## config.mk

```make
export PLATFORM = asap7
export DESIGN_NAME = addsub_op_sequencer_flat
export DESIGN_NICKNAME = d
export VERILOG_FILES = /design/src/rtl/addsub_op_sequencer_if.sv /design/src/rtl/addsub_op_sequencer.sv /design/src/flat_wrapper.sv
export SDC_FILE = /design/constraint.sdc
export NUM_CORES = 1
export LEC_CHECK = 0
export BUFFER_PORTS_ARGS = -buffer_cell BUFx2_ASAP7_75t_R
export CORE_UTILIZATION = 33
export CORNER = TC
export DETAILED_ROUTE_END_ITERATION = 7
export PLACE_DENSITY_LB_ADDON = 0.1
export SETUP_SLACK_MARGIN = 10.0
export SYNTH_ARGS = -nofsm -noshare
export SYNTH_HDL_FRONTEND = slang
export SYNTH_SLANG_ARGS = --single-unit
```

## constraint.sdc

```tcl
# times in ps, capacitances in fF
create_clock -name clk -period 230 [get_ports clk]
set_input_delay 23 -clock clk [delete_from_list [all_inputs] [get_ports clk]]
set_output_delay 23 -clock clk [all_outputs]
set_load 1 [all_outputs]
```

## src/rtl/addsub_op_sequencer_if.sv

```systemverilog
// rtl/addsub_op_sequencer_if.sv - request/result handshake bundle for addsub_op_sequencer
interface addsub_op_sequencer_if;
    logic       in_valid;
    logic       in_ready;
    logic [3:0] in_x;
    logic [3:0] in_y;
    logic       in_sub;
    logic       out_valid;
    logic       out_ready;
    logic [3:0] out_z;
    logic       out_cout;
    logic       out_ovf;
    logic       out_zero;

    modport master (
        output in_valid, in_x, in_y, in_sub, out_ready,
        input  in_ready, out_valid, out_z, out_cout, out_ovf, out_zero
    );

    modport slave (
        input  in_valid, in_x, in_y, in_sub, out_ready,
        output in_ready, out_valid, out_z, out_cout, out_ovf, out_zero
    );
endinterface

```

## src/rtl/addsub_op_sequencer.sv

```systemverilog
// rtl/addsub_op_sequencer.sv - handshake front end holding operands to adder_subtractor and registering its result
module addsub_op_sequencer #(
    parameter int SETTLE_CYCLES = 1,
    parameter int COUNT_W       = 8
) (
    input  logic                 clk,
    input  logic                 rst,
    addsub_op_sequencer_if.slave bus,
    output logic [3:0]           x,
    output logic [3:0]           y,
    output logic                 control,
    input  logic [3:0]           z,
    input  logic                 cout,
    output logic [COUNT_W-1:0]   op_count
);
    typedef enum logic [1:0] {IDLE, SETTLE, RESULT} state_t;

    localparam logic [3:0] SETTLE_LOAD = 4'(SETTLE_CYCLES - 1);

    state_t             state_q, state_d;
    logic [3:0]         cnt_q, cnt_d;
    logic [3:0]         x_q, x_d, y_q, y_d;
    logic               control_q, control_d;
    logic [3:0]         out_z_q, out_z_d;
    logic               out_cout_q, out_cout_d;
    logic               out_ovf_q, out_ovf_d;
    logic               out_zero_q, out_zero_d;
    logic               out_valid_q, out_valid_d;
    logic [COUNT_W-1:0] op_count_q, op_count_d;
    logic               same_sign;
    logic               ovf;

    // in_ready is gated by rst so a request presented during reset is never accepted.
    assign bus.in_ready = (state_q == IDLE) && !rst;

    assign same_sign = (x_q[3] == y_q[3]);
    assign ovf       = (control_q ? !same_sign : same_sign) && (z[3] != x_q[3]);

    always_comb begin
        state_d     = state_q;
        cnt_d       = cnt_q;
        x_d         = x_q;
        y_d         = y_q;
        control_d   = control_q;
        out_z_d     = out_z_q;
        out_cout_d  = out_cout_q;
        out_ovf_d   = out_ovf_q;
        out_zero_d  = out_zero_q;
        out_valid_d = out_valid_q;
        op_count_d  = op_count_q;
        case (state_q)
            IDLE: begin
                if (bus.in_valid && bus.in_ready) begin
                    x_d       = bus.in_x;
                    y_d       = bus.in_y;
                    control_d = bus.in_sub;
                    cnt_d     = SETTLE_LOAD;
                    state_d   = SETTLE;
                end
            end
            SETTLE: begin
                if (cnt_q != 4'd0) begin
                    cnt_d = cnt_q - 4'd1;
                end else begin
                    out_z_d     = z;
                    out_cout_d  = cout;
                    out_ovf_d   = ovf;
                    out_zero_d  = (z == 4'd0);
                    out_valid_d = 1'b1;
                    state_d     = RESULT;
                end
            end
            RESULT: begin
                if (out_valid_q && bus.out_ready) begin
                    out_valid_d = 1'b0;
                    op_count_d  = op_count_q + COUNT_W'(1);
                    state_d     = IDLE;
                end
            end
            default: state_d = IDLE;
        endcase
    end

    always_ff @(posedge clk) begin
        if (rst) begin
            state_q     <= IDLE;
            cnt_q       <= 4'd0;
            x_q         <= 4'd0;
            y_q         <= 4'd0;
            control_q   <= 1'b0;
            out_z_q     <= 4'd0;
            out_cout_q  <= 1'b0;
            out_ovf_q   <= 1'b0;
            out_zero_q  <= 1'b0;
            out_valid_q <= 1'b0;
            op_count_q  <= '0;
        end else begin
            state_q     <= state_d;
            cnt_q       <= cnt_d;
            x_q         <= x_d;
            y_q         <= y_d;
            control_q   <= control_d;
            out_z_q     <= out_z_d;
            out_cout_q  <= out_cout_d;
            out_ovf_q   <= out_ovf_d;
            out_zero_q  <= out_zero_d;
            out_valid_q <= out_valid_d;
            op_count_q  <= op_count_d;
        end
    end

    assign x             = x_q;
    assign y             = y_q;
    assign control       = control_q;
    assign bus.out_z     = out_z_q;
    assign bus.out_cout  = out_cout_q;
    assign bus.out_ovf   = out_ovf_q;
    assign bus.out_zero  = out_zero_q;
    assign bus.out_valid = out_valid_q;
    assign op_count      = op_count_q;
endmodule

```

## src/flat_wrapper.sv

```systemverilog
// flat-port wrapper written by rule: the top's interface ports become plain ports
module addsub_op_sequencer_flat 
#(
    parameter int SETTLE_CYCLES = 1,
    parameter int COUNT_W       = 8
)
  (clk, rst, x, y, control, z, cout, op_count, bus_in_valid, bus_in_x, bus_in_y, bus_in_sub, bus_out_ready, bus_in_ready, bus_out_valid, bus_out_z, bus_out_cout, bus_out_ovf, bus_out_zero);
  addsub_op_sequencer_if bus_i ();
  input  logic clk;
  input  logic rst;
  output logic [3:0] x;
  output logic [3:0] y;
  output logic control;
  input  logic [3:0] z;
  input  logic cout;
  output logic [COUNT_W-1:0] op_count;
  input wire logic [$bits(bus_i.in_valid)-1:0] bus_in_valid;
  input wire logic [$bits(bus_i.in_x)-1:0] bus_in_x;
  input wire logic [$bits(bus_i.in_y)-1:0] bus_in_y;
  input wire logic [$bits(bus_i.in_sub)-1:0] bus_in_sub;
  input wire logic [$bits(bus_i.out_ready)-1:0] bus_out_ready;
  output wire logic [$bits(bus_i.in_ready)-1:0] bus_in_ready;
  output wire logic [$bits(bus_i.out_valid)-1:0] bus_out_valid;
  output wire logic [$bits(bus_i.out_z)-1:0] bus_out_z;
  output wire logic [$bits(bus_i.out_cout)-1:0] bus_out_cout;
  output wire logic [$bits(bus_i.out_ovf)-1:0] bus_out_ovf;
  output wire logic [$bits(bus_i.out_zero)-1:0] bus_out_zero;
  assign bus_i.in_valid = bus_in_valid;
  assign bus_i.in_x = bus_in_x;
  assign bus_i.in_y = bus_in_y;
  assign bus_i.in_sub = bus_in_sub;
  assign bus_i.out_ready = bus_out_ready;
  assign bus_in_ready = bus_i.in_ready;
  assign bus_out_valid = bus_i.out_valid;
  assign bus_out_z = bus_i.out_z;
  assign bus_out_cout = bus_i.out_cout;
  assign bus_out_ovf = bus_i.out_ovf;
  assign bus_out_zero = bus_i.out_zero;
  addsub_op_sequencer #(.SETTLE_CYCLES(SETTLE_CYCLES), .COUNT_W(COUNT_W)) u_core (.clk(clk), .rst(rst), .bus(bus_i), .x(x), .y(y), .control(control), .z(z), .cout(cout), .op_count(op_count));
endmodule
```

* Word-level counts from Yosys, hierarchy flattened
Index checks and enable logic that the tools add are counted.
** Word-level totals
- Flip-flop bits (word level) :: 31
- Logic and storage cells :: 50
- Output and inout bits :: 26
** Cells by class
- Mux-type cells :: 11
- Reduce and logical (&&, ||, !) cells :: 17
- $add $sub $neg :: 2
- Bitwise gates (word level) :: 1
- Eq/ne operators :: 8
** Operator list (count)
- AND reduction 3 bit :: 3
- adder 8 x 1 -> 8 bit (second input constant) :: 1
- two-way mux 4 bit :: 2
- case mux 4 bit (2 select lines) :: 1
- two-way mux 2 bit :: 3
- case mux 2 bit (3 select lines) :: 1
- AND reduction 2 bit :: 3
- logical AND 1 bit :: 4
- zero test 4 bit :: 1
- inequality test 2 x 1 -> 1 bit (second input constant) :: 2
- inequality test 2 bit (second input constant) :: 2
- nonzero test 2 bit :: 2
- nonzero test 4 bit :: 1
- subtractor 4 x 1 -> 4 bit (second input constant) :: 1
- two-way mux 1 bit :: 3
- equality test 2 x 1 -> 1 bit (second input constant) :: 1
- equality test 2 bit (second input constant) :: 1
- zero test 1 bit :: 2
- zero test 2 bit :: 1
- case mux 1 bit (2 select lines) :: 1
- equality test 1 bit :: 1
- inequality test 1 bit :: 1
- NOT 1 bit :: 1

* Depth between registers and ports, before layout
Gate-level depths: netlist of the first run.
- Depth after elaboration :: 5
- Mapped depth :: 5
- Mapped depth without buffers :: 4

* Least setup slack after synthesis of the first run
OpenSTA, ideal clock, no wires.
- Kind :: flip-flop to flip-flop
- Start :: register u_core.cnt_q[0]
- End :: register u_core.out_ovf_q (netlist: u_core.bus.out_ovf)
- Period minus slack after synthesis :: 228.6 ps
- Cell stages (with the launch flop) :: 5
- Slack :: 1.4 ps
- Data arrival time :: 208.5 ps
- Path through :: DFFHQNx1 > AND4x2 > AND3x1 > OA21x2 > OA21x2
** Between the ends
- Longest elaborated chain between the ends :: 3
** Ends and longest elaborated chain
- start: declaration :: line addsub_op_sequencer.sv:21 : logic [3:0] cnt_q, cnt_d;
- start signal: assignment :: line addsub_op_sequencer.sv:99 : cnt_q <= cnt_d;
- nonzero test 4 bit :: line addsub_op_sequencer.sv:62 : if (cnt_q != 4'd0) begin
- NOT 1 bit (no source line)
- AND reduction 2 bit (no source line)
- end signal: assignment :: line addsub_op_sequencer.sv:105 : out_ovf_q <= out_ovf_d;
- end: declaration :: line addsub_op_sequencer.sv:26 : logic out_ovf_q, out_ovf_d;
No other way between the ends.
A chain may end at the register's enable or synchronous reset.

* Worst setup path after layout of the first run
- Start :: register u_core.state_q[0]
- End :: register u_core.cnt_q[2]
** Between the ends
- Longest elaborated chain between the ends :: 5
- Elaborated cells on any way between the ends :: 9
- Those cells by class :: 3 x eq/ne; 1 x mux; 5 x reduce/logical
** Ends and longest elaborated chain
- start: declaration :: line addsub_op_sequencer.sv:20 : state_t state_q, state_d;
- start signal: assignment :: line addsub_op_sequencer.sv:98 : state_q <= state_d;
- zero test 2 bit :: line addsub_op_sequencer.sv:34, addsub_op_sequencer.sv:51
- logical AND 1 bit :: line addsub_op_sequencer.sv:34 : assign bus.in_ready = (state_q == IDLE) && !rst;
- logical AND 1 bit :: line addsub_op_sequencer.sv:53 : if (bus.in_valid && bus.in_ready) begin
- inequality test 2 bit (no source line)
- AND reduction 3 bit (no source line)
Several ways; a longest one is shown, not always the timed one.

==> results of run 1 <==
placed cells by master, fill, tap and decap left out, types with 2 or more instances in the layout:
cell type	netlist	final
AND2x2	4	4
AND3x1	6	5
AND4x2	3	3
AO21x1	6	6
AO31x2	2	2
AOI21x1	3	3
BUFx2	3	53
BUFx3	1	14
BUFx4f	0	2
BUFx6f	1	2
DFFHQNx1	31	30
INVx1	31	31
NAND2x1	10	10
NOR2x1	5	5
OA211x2	18	18
OA21x2	4	4
OR2x2	11	11
OR3x1	5	5
OR4x1	4	4
OR4x2	4	4
OR5x1	2	2
XNOR2x2	2	2
stage by stage:
step / total power, mW / std cells / utilization [%]
2_1_floorplan: 0.210 / 166 / -
3_3_place_gp: 0.226 / 273 / 42.7
3_5_place_dp: 0.226 / 273 / 42.7
4_1_cts: 0.318 / 285 / 44.3
5_1_grt: 0.327 / 289 / 44.9
6_report: 0.316 / 289 / 44.9
worst paths after layout:
kind	start	to
max	u_core.state_q[0]	u_core.cnt_q[2]
min	z[1]	u_core.bus.out_z[1]
max reg2reg	u_core.state_q[0]	u_core.cnt_q[2]
min reg2reg	u_core.op_count[6]	u_core.op_count[6]
power breakdown:
group          internal, mW  switching (mW)  leakage, nW
registers             0.168         0.00386         6.92
logic                0.0277          0.0223         20.1
clock network        0.0421          0.0525        0.682
per-layer routing:
metal	share of wire (%)	up-vias	track usage [%]
M1	-	689	-
M2	40	881	11.5
M3	45	94	9.54
M4	8.9	35	2.47
M5	5.2	0	2.07
M6	0	0	0
M7	0	-	0
flip-flops by register name, indices dropped and copies added, names as in the netlist:
name	cells
u_core.bus.out_ovf	1
u_core.bus.out_zero	1
u_core.x	4
u_core.control	1
u_core.bus.out_valid	1
u_core.bus.out_cout	1
u_core.cnt_q	4
u_core.state_q	2
u_core.y	4
u_core.op_count	8
u_core.bus.out_z	4
timing repair:
action                     in CTS  in global routing
gates resized for setup         2                  1
hold endpoints to repair        3                  2
pin swaps                       4                  1
hold buffers                    3                  2
setup buffers                   1                  2
setup endpoints to repair      17                 16
area by class of cell:
cell class / instances / area share [%]
Inverter: 34 / 5.87
Timing Repair Buffer: 63 / 17.5
Multi-Input combinational cell: 95 / 36.4
Tap cell: 58 / 5.97
Clock buffer: 8 / 2.37
Sequential cell: 31 / 32.0
cell families (layout without fill, tap and decap cells):
logic type / after synthesis / count (layout)
AO/OA/AOI/OAI: 33 / 33
XOR/XNOR: 2 / 2
buffers and inverters: 40 / 105
flip-flops: 31 / 31
AND/OR/NAND/NOR: 60 / 60
worst reg2reg max path, stage delays in order (launching register included):
cell and delay [ps]:
DFFHQNx2 83, BUFx3 34, OR5x1 45, OA211x2 39, NOR2x1 10
==> key figures, run 1 <==
Run status
  – Status: complete, no violations

Synthesis
  – Largest family of logic cells by synthesized area: simple AND/OR/NAND/NOR gates
  – Syn avg cell area: ~0.13 µm²
  – Post-synthesis adder-cell area fraction: 0%
  – Top post-synthesis cells by area: DFFHQNx1 42%, OA211x2 9.7%, INVx1 6.3%, OR2x2 4.5%, NAND2x1 4.1%
  – Top cell type's share of synthesized area: a little over two fifths
  – Mapped Cells: around 170
  – Ys Warns: 1
  – Mapped Nets: 184
  – Xor-xnor portion of the synthesized cell area: between 1 and 1.5%
  – Commonest cells in the netlist: 31 x DFFHQNx1, 31 x INVx1, 18 x OA211x2
  – Post-synthesis simple-gate area fraction: 27.8%
  – Seq/Total Area, Yosys: between 40% and 50%
  – Area leader, netlist: DFFHQNx1
  – #FFs+latches synth: 31
  – Netlist Area Pre-Place: roughly 22 µm²
  – Unique masters post-synth: 31
  – FFs w/ async S/R, synth: 0%
  – Compound-Gate Fraction of Synth Area: between 15 and 20%
  – Prevailing post-synth register cell: DFFHQNx1

Global route
  – Total track usage: roughly 5.2%
  – Gr ovfl total: 0
  – Vias in the first global route: 1,591
  – Largest net degree at the start of global routing: 28
  – First-pass GRT wire length: between 600 and 700 µm

Detailed routing
  – WL/cell: between 1 and 1.5 µm
  – Vias per cell: ~6
  – Routed wire length on M3: 192 µm
  – Routed via count: 1,699
  – TritonRoute pass-1 iters: 4
  – Detailed-route wire length: about 430 µm
  – M4 wire length: roughly 38 µm
  – Drt drc: 0
  – Wl on M2: 172 µm
  – 1st-iter DRT viols: 19
  – Post-route ant nets: 0

Timing
  – RSZ-0062 raised after global routing: true
  – Final WS setup: approximately 5.7 ps
  – Endpoints failing setup: 0
  – Fin crit share: 97.5%
  – Minimum clock period: between 200 and 250 ps
  – Skew final: 4.27 ps
  – Worst-margin pin slew: approximately 84 ps
  – Max Fclk: ~4500 MHz
  – Relative slew slack: 73.8%
  – Final hold vios: 0
  – Final Slew Violations: 0
  – Setup TNS Final: 0 ps
  – Min Hold Slack: between 4 and 5 ps

Job
  – # Max-Cap Violations: 0

Place
  – GPL Wtd Cong: around 0.51
  – DP HPWL: between 300 and 400 µm
  – Pre-CTS WS: around 2.4 ps
  – Placed inst area: about 27 µm²
  – PortBufs: 43

Critical path
  – WP buf/inv: 1
  – Worst path depth: 4
  – CP required: between 200 and 300 ps
  – CP Capture Type: register
  – Cells along the critical path: BUFx3, OR5x1, OA211x2, NOR2x1
  – Worst EP arrival: approximately 260 ps
  – Worst reg-to-reg setup slack: around 5.7 ps
  – CP Class: register to register
  – Slowest cell on crit path: DFFHQNx2
  – Worst Path Max Fanout: 6
  – Startpoint types: register
  – Depth of the worst register-to-register path: 4
  – Worst path max stage delay: just over 80 ps
  – Crit path max-delay family: flip-flops

Final layout
  – Cell area after layout: approximately 28 µm²
  – # diodes: 0
  – Fill cells: around 330
  – Fin nets: around 250
  – Area Overhead vs Synth: 31.1%
  – Share of cells above drive strength 1: between 50% and 60%
  – FF+latch area: around 9 µm²
  – Multi-input gate area: between 10 and 15 µm²

Die
  – I/O Pins: between 40 and 50
  – Std cell rows: 29
  – Die width: between 10 and 15 µm
  – Initial Utilization: about a third
  – CORE AREA: 63.0 µm²
  – DIE AREA: 102 µm²
  – Die Height: slightly above 10 µm

Clock tree
  – Num CTS Buffers: 5
  – Sink Count: 31
  – H-tree depth: 2
  – Reg clk slew, reported paths: a little under 30 ps
  – Clk buf depth: 2
  – Clock root buffer: BUFx2
  – Skew-Pair Late Insertion Delay: about 50 ps
  – CTS tree: built

Worst hold path
  – Worst hold path type: primary input to register
  – Hold-critical path depth: 2

Pwr
  – Lkg Pwr: approximately 28 nW
  – Max VDD drop: ~2.4 mV
  – Cell Pwr Density: 11,200 mW/mm²
(Power assumes the default switching activity.)
==> run 2: changes to the inputs <==
Settings changed: ABC_AREA set to 1.
Clock period 230 ps to 270 ps, I/O delays scaled along.
==> key figures, run 2 <==
Run status
  – Status: complete, no violations

Global route
  – First-pass GRT wire length: a little under 700 µm
  – Total track usage: under 10%
  – Gr ovfl total: 0
  – Vias in the first global route: between 1,500 and 2,000
  – Largest net degree at the start of global routing: 19

Pwr
  – Max VDD drop: about 1.7 mV
  – Total power: ~260 µW
  – Cell Pwr Density: about 9000 mW/mm²
  – Lkg Pwr: roughly 24 nW

Synthesis
  – Unique masters post-synth: 26
  – Area leader, netlist: DFFHQNx1
  – Commonest cells in the netlist: 38 x INVx1, 31 x DFFHQNx1, 20 x AOI21x1
  – Top cell type's share of synthesized area: between 30% and 40%
  – Netlist Area Pre-Place: ~23 µm²
  – Top post-synthesis cells by area: DFFHQNx1 39%, AOI21x1 10%, INVx1 7.2%, OAI21x1 6.1%, AO21x1 5.3%
  – FFs w/ async S/R, synth: 0%
  – Mapped Cells: between 150 and 200
  – #FFs+latches synth: 31
  – Seq/Total Area, Yosys: slightly below 40%
  – Most instantiated library cell after synthesis: INVx1
  – Ys Warns: 1
  – Mapped Nets: 200
  – Syn avg cell area: ~0.13 µm²
  – Prevailing post-synth register cell: DFFHQNx1

Critical path
  – Worst EP arrival: 279 ps
  – Depth of the worst register-to-register path: 7
  – Worst Path Max Fanout: 8
  – Worst reg-to-reg setup slack: between 20 and 30 ps
  – CP Class: register to register
  – CP Capture Type: register
  – Startpoint types: register
  – Critical path launch point: u_core.cnt_q[0]
  – R2R Path Start: u_core.cnt_q[0]
  – Worst setup path endpoint: u_core.bus.out_z[0]
  – CP required: 307 ps
  – Reg-to-reg endpoint: u_core.bus.out_z[0]

Place
  – PortBufs: between 40 and 50
  – Pre-CTS WS: 27.8 ps
  – GPL Wtd Cong: 0.506
  – DP HPWL: slightly above 300 µm
  – Inst Count DP: 284

Clock tree
  – Reg clk slew, reported paths: between 20 and 30 ps
  – Num CTS Buffers: 5
  – H-tree depth: 2
  – Clock root buffer: BUFx2
  – Clk buf depth: 2
  – Skew-Pair Late Insertion Delay: about 50 ps
  – Setup Buffers After CTS: 0
  – Hold-fix buffers, CTS: 10
  – CTS tree: built
  – Post-CTS Resized: 0
  – Sink Count: 31

Detailed routing
  – Post-route ant nets: 0
  – Drt drc: 0
  – WL/cell: approximately 1.3 µm
  – Vias per cell: 5.10
  – 1st-iter DRT viols: 4
  – Detailed-route wire length: a little under 400 µm
  – TritonRoute pass-1 iters: 2
  – Routed via count: ~1,500

Final layout
  – Area Overhead vs Synth: 25.0%
  – Most common cell after layout, fill and taps aside: BUFx2
  – # diodes: 0
  – Post-Layout Cell Count: 300
  – Most used cells in the layout excluding fill and tap cells: 59 x BUFx2, 38 x INVx1, 31 x DFFHQNx1
  – Fin nets: ~260
  – Max FFs per register: 8
  – Share of cells above drive strength 1: roughly 36%

Die
  – Std cell rows: 30
  – Die width: around 10 µm
  – CORE AREA: slightly below 70 µm²
  – Initial Utilization: between 30% and 40%
  – Die Height: about 10 µm
  – DIE AREA: about 110 µm²
  – I/O Pins: between 40 and 50

Job
  – # Max-Cap Violations: 0

Timing
  – Final Slew Violations: 0
  – RSZ-0062 raised after global routing: false
  – Final hold vios: 0
  – Max Fclk: 4130 MHz
  – Setup TNS Final: 0 ps
  – Minimum clock period: 242 ps
  – Relative slew slack: between 70 and 80%
  – Fin crit share: 89.6%
  – Final WS setup: ~28 ps
  – Min Hold Slack: around 9 ps
  – Worst-margin pin slew: 72.7 ps
  – Skew final: 3.72 ps
  – Endpoints failing setup: 0

Worst hold path
  – Worst hold path type: primary input to register
[run 2: worst max-delay path, cell delays in order (launching register included)]
cell      delay (ps)
DFFHQNx1          69
NAND2x2           26
INVx1             13
NAND2x1           17
NOR2x1            34
BUFx3             33
AO21x1            24
AOI21x1           13
[run 2: worst min-delay path by stage]
stage                start                  end  slack [ps]  depth (start not counted)
2_1_floorplan   bus_in_sub       u_core.control          33                          2
3_3_place_gp   u_core.y[1]          u_core.y[1]          53                          1
3_5_place_dp   u_core.x[1]          u_core.x[1]          53                          1
4_1_cts               z[1]  u_core.bus.out_z[1]           8                          4
5_1_grt               z[1]  u_core.bus.out_z[1]           8                          4
6_report              z[1]  u_core.bus.out_z[1]           9                          4
[run 2: cell families (layout without fill, tap and decap cells)]
family | Yosys count | count (layout) | synth area share (%)
DFF | 31 | 31 | 39.2
xor gates and xnor gates | 1 | 1 | 0.695
AOI/OAI and AO/OA | 53 | 53 | 25.2
and+or+nand+nor | 50 | 50 | 23.4
buffers and inverters | 47 | 105 | 11.5
[run 2: routing by layer]
metal,vias to the layer above,wire length [µm],GRT usage [%]
M1,682,-,-
M2,762,174,11.0
M3,61,171,8.45
M4,25,28,2.64
M5,0,17,1.78
M6,0,0,0
M7,-,0,0
[run 2: layout make-up]
type	instances	area, µm²
Multi-Input combinational cell	104	11.4
Sequential cell	31	9.04
Tap cell	60	1.75
Inverter	42	1.95
Fill cell	363	38.5
Clock buffer	6	0.437
Timing Repair Buffer	57	4.27
[run 2: stage by stage]
step,instance area [µm²],util (%)
after floorplan,23.1,-
after global placement,27.7,41.1
after detailed placement,27.7,41.1
after CTS,28.8,42.8
after global routing,28.8,42.8
final,28.8,42.8
[run 2: where the power goes]
group          switching [mW]  leakage, nW  total (mW)  internal (mW)
Sequential            0.00475         6.87       0.148          0.143
Combinational          0.0246         17.0      0.0466         0.0220
Clock                  0.0422        0.409      0.0648         0.0226
Total                  0.0715         24.3       0.260          0.188
==> run 3: changes to the inputs <==
Settings changed: ABC_AREA 1 to not set.
==> key figures, run 3 (synthesis gave the netlist of run 1 again) <==
Critical path
  – R2R Path Start: u_core.state_q[1]
  – Worst Path Max Fanout: 10
  – Depth of the worst register-to-register path: 4
  – CP Capture Type: register
  – Crit path max-delay family: flip-flops
  – Worst path max stage delay: 91 ps
  – Slowest cell on crit path: DFFHQNx1
  – Cells along the critical path: INVx3, OR4x2, OR2x2, OA211x2
  – Startpoint types: register
  – Reg-to-reg endpoint: u_core.x[1]
  – Worst EP arrival: 294 ps
  – CP required: 317 ps
  – Worst reg-to-reg setup slack: roughly 24 ps
  – WP buf/inv: 1
  – CP Class: register to register

Place
  – Pre-CTS WS: approximately 25 ps
  – DP HPWL: ~320 µm
  – Inst Count DP: 265
  – GPL Wtd Cong: ~0.5
  – PortBufs: 43
  – Placed inst area: approximately 26 µm²

Clock tree
  – Num CTS Buffers: 5
  – Clock root buffer: BUFx2
  – Skew-Pair Late Insertion Delay: 50 ps
  – CTS tree: built
  – Post-CTS Resized: 0
  – Sink Count: 31
  – Setup Buffers After CTS: 0
  – Clk buf depth: 2
  – Reg clk slew, reported paths: between 20 and 30 ps
  – Hold-fix buffers, CTS: 0
  – H-tree depth: 2

Detailed routing
  – Routed via count: between 1,500 and 2,000
  – TritonRoute pass-1 iters: 3
  – WL/cell: about 1.5 µm
  – Drt drc: 0
  – Vias per cell: a little under 6
  – 1st-iter DRT viols: 15
  – Detailed-route wire length: approximately 420 µm
  – Post-route ant nets: 0

Die
  – Initial Utilization: 34.3%
  – Std cell rows: 29
  – DIE AREA: between 100 and 150 µm²
  – Die Height: between 10 and 15 µm
  – CORE AREA: between 60 and 70 µm²
  – I/O Pins: 44
  – Die width: between 10 and 15 µm

Pwr
  – Lkg Pwr: about 25 nW
  – Max VDD drop: approximately 2.3 mV
  – Cell Pwr Density: just over 10,000 mW/mm²
  – Total power: 271 µW

Global route
  – Vias in the first global route: around 1,500
  – Gr ovfl total: 0
  – Total track usage: 5.35%
  – First-pass GRT wire length: 689 µm
  – Largest net degree at the start of global routing: 28

Timing
  – Relative slew slack: roughly 73%
  – Worst-margin pin slew: about 87 ps
  – Fin crit share: approximately 91%
  – Skew final: 3.82 ps
  – Final hold vios: 0
  – Minimum clock period: ~250 ps
  – RSZ-0062 raised after global routing: false
  – Max Fclk: just over 4000 MHz
  – Final WS setup: about 24 ps
  – Endpoints failing setup: 0
  – Setup TNS Final: 0 ps
  – Final Slew Violations: 0
  – Min Hold Slack: around 2.5 ps

Final layout
  – # diodes: 0
  – Fill cells: between 300 and 400
  – Area Overhead vs Synth: 23.8%
  – Post-Layout Cell Count: about 270
  – Most used cells in the layout excluding fill and tap cells: 48 x BUFx2, 31 x INVx1, 31 x DFFHQNx1
  – Cell area after layout: about 27 µm²
  – Most common cell after layout, fill and taps aside: BUFx2
  – Fin nets: ~230
  – Utilization after layout: between 40% and 50%
  – Max FFs per register: 8
  – Share of cells above drive strength 1: between 50% and 60%

Worst hold path
  – Min-delay src: rst
  – Hold-critical path depth: 2
  – Hold Path End: u_core.cnt_q[0]
  – Worst hold path type: primary input to register

Run status
  – Status: complete, no violations

Job
  – # Max-Cap Violations: 0
## run 3: worst max-delay path by stage
stage,from,endpoint,depth (start not counted)
after floorplan,u_core.cnt_q[0],u_core.bus.out_ovf,4
after global placement,u_core.state_q[1],u_core.op_count[7],4
after detailed placement,u_core.state_q[1],u_core.op_count[7],4
after CTS,u_core.state_q[1],u_core.x[1],4
after global routing,u_core.state_q[1],u_core.y[1],4
final,u_core.state_q[1],u_core.x[1],4
## run 3: layer usage
metal | GRT usage, % | up-vias | wire (µm)
M6 | 0 | 0 | 0
M1 | - | 656 | -
M5 | 2.58 | 0 | 30
M4 | 2.55 | 33 | 35
M7 | 0 | - | 0
M2 | 10.8 | 813 | 160
M3 | 10.3 | 79 | 193
## run 3: final cells by class
class                           count  area [µm²]  share of cell area (%)
Sequential cell                    31        9.04                    33.8
Multi-Input combinational cell     95        10.2                    38.1
Tap cell                           58        1.69                    6.32
Inverter                           34        1.66                    6.22
Clock buffer                        7       0.685                    2.56
Timing Repair Buffer               47        3.48                    13.0
## run 3: worst register-to-register path, delay by kind of cell (launching register included)
| family | cells | stage delay [ps] |
|---|---|---|
| and+or+nand+nor | 2 | 90 |
| buffers and inverters | 1 | 29 |
| AOI/OAI and AO/OA | 1 | 34 |
| DFF | 1 | 91 |
## run 3: power breakdown
part	internal [mW]	switching (mW)
Combinational	0.0202	0.0173
Clock	0.0411	0.0460
Sequential	0.143	0.00388
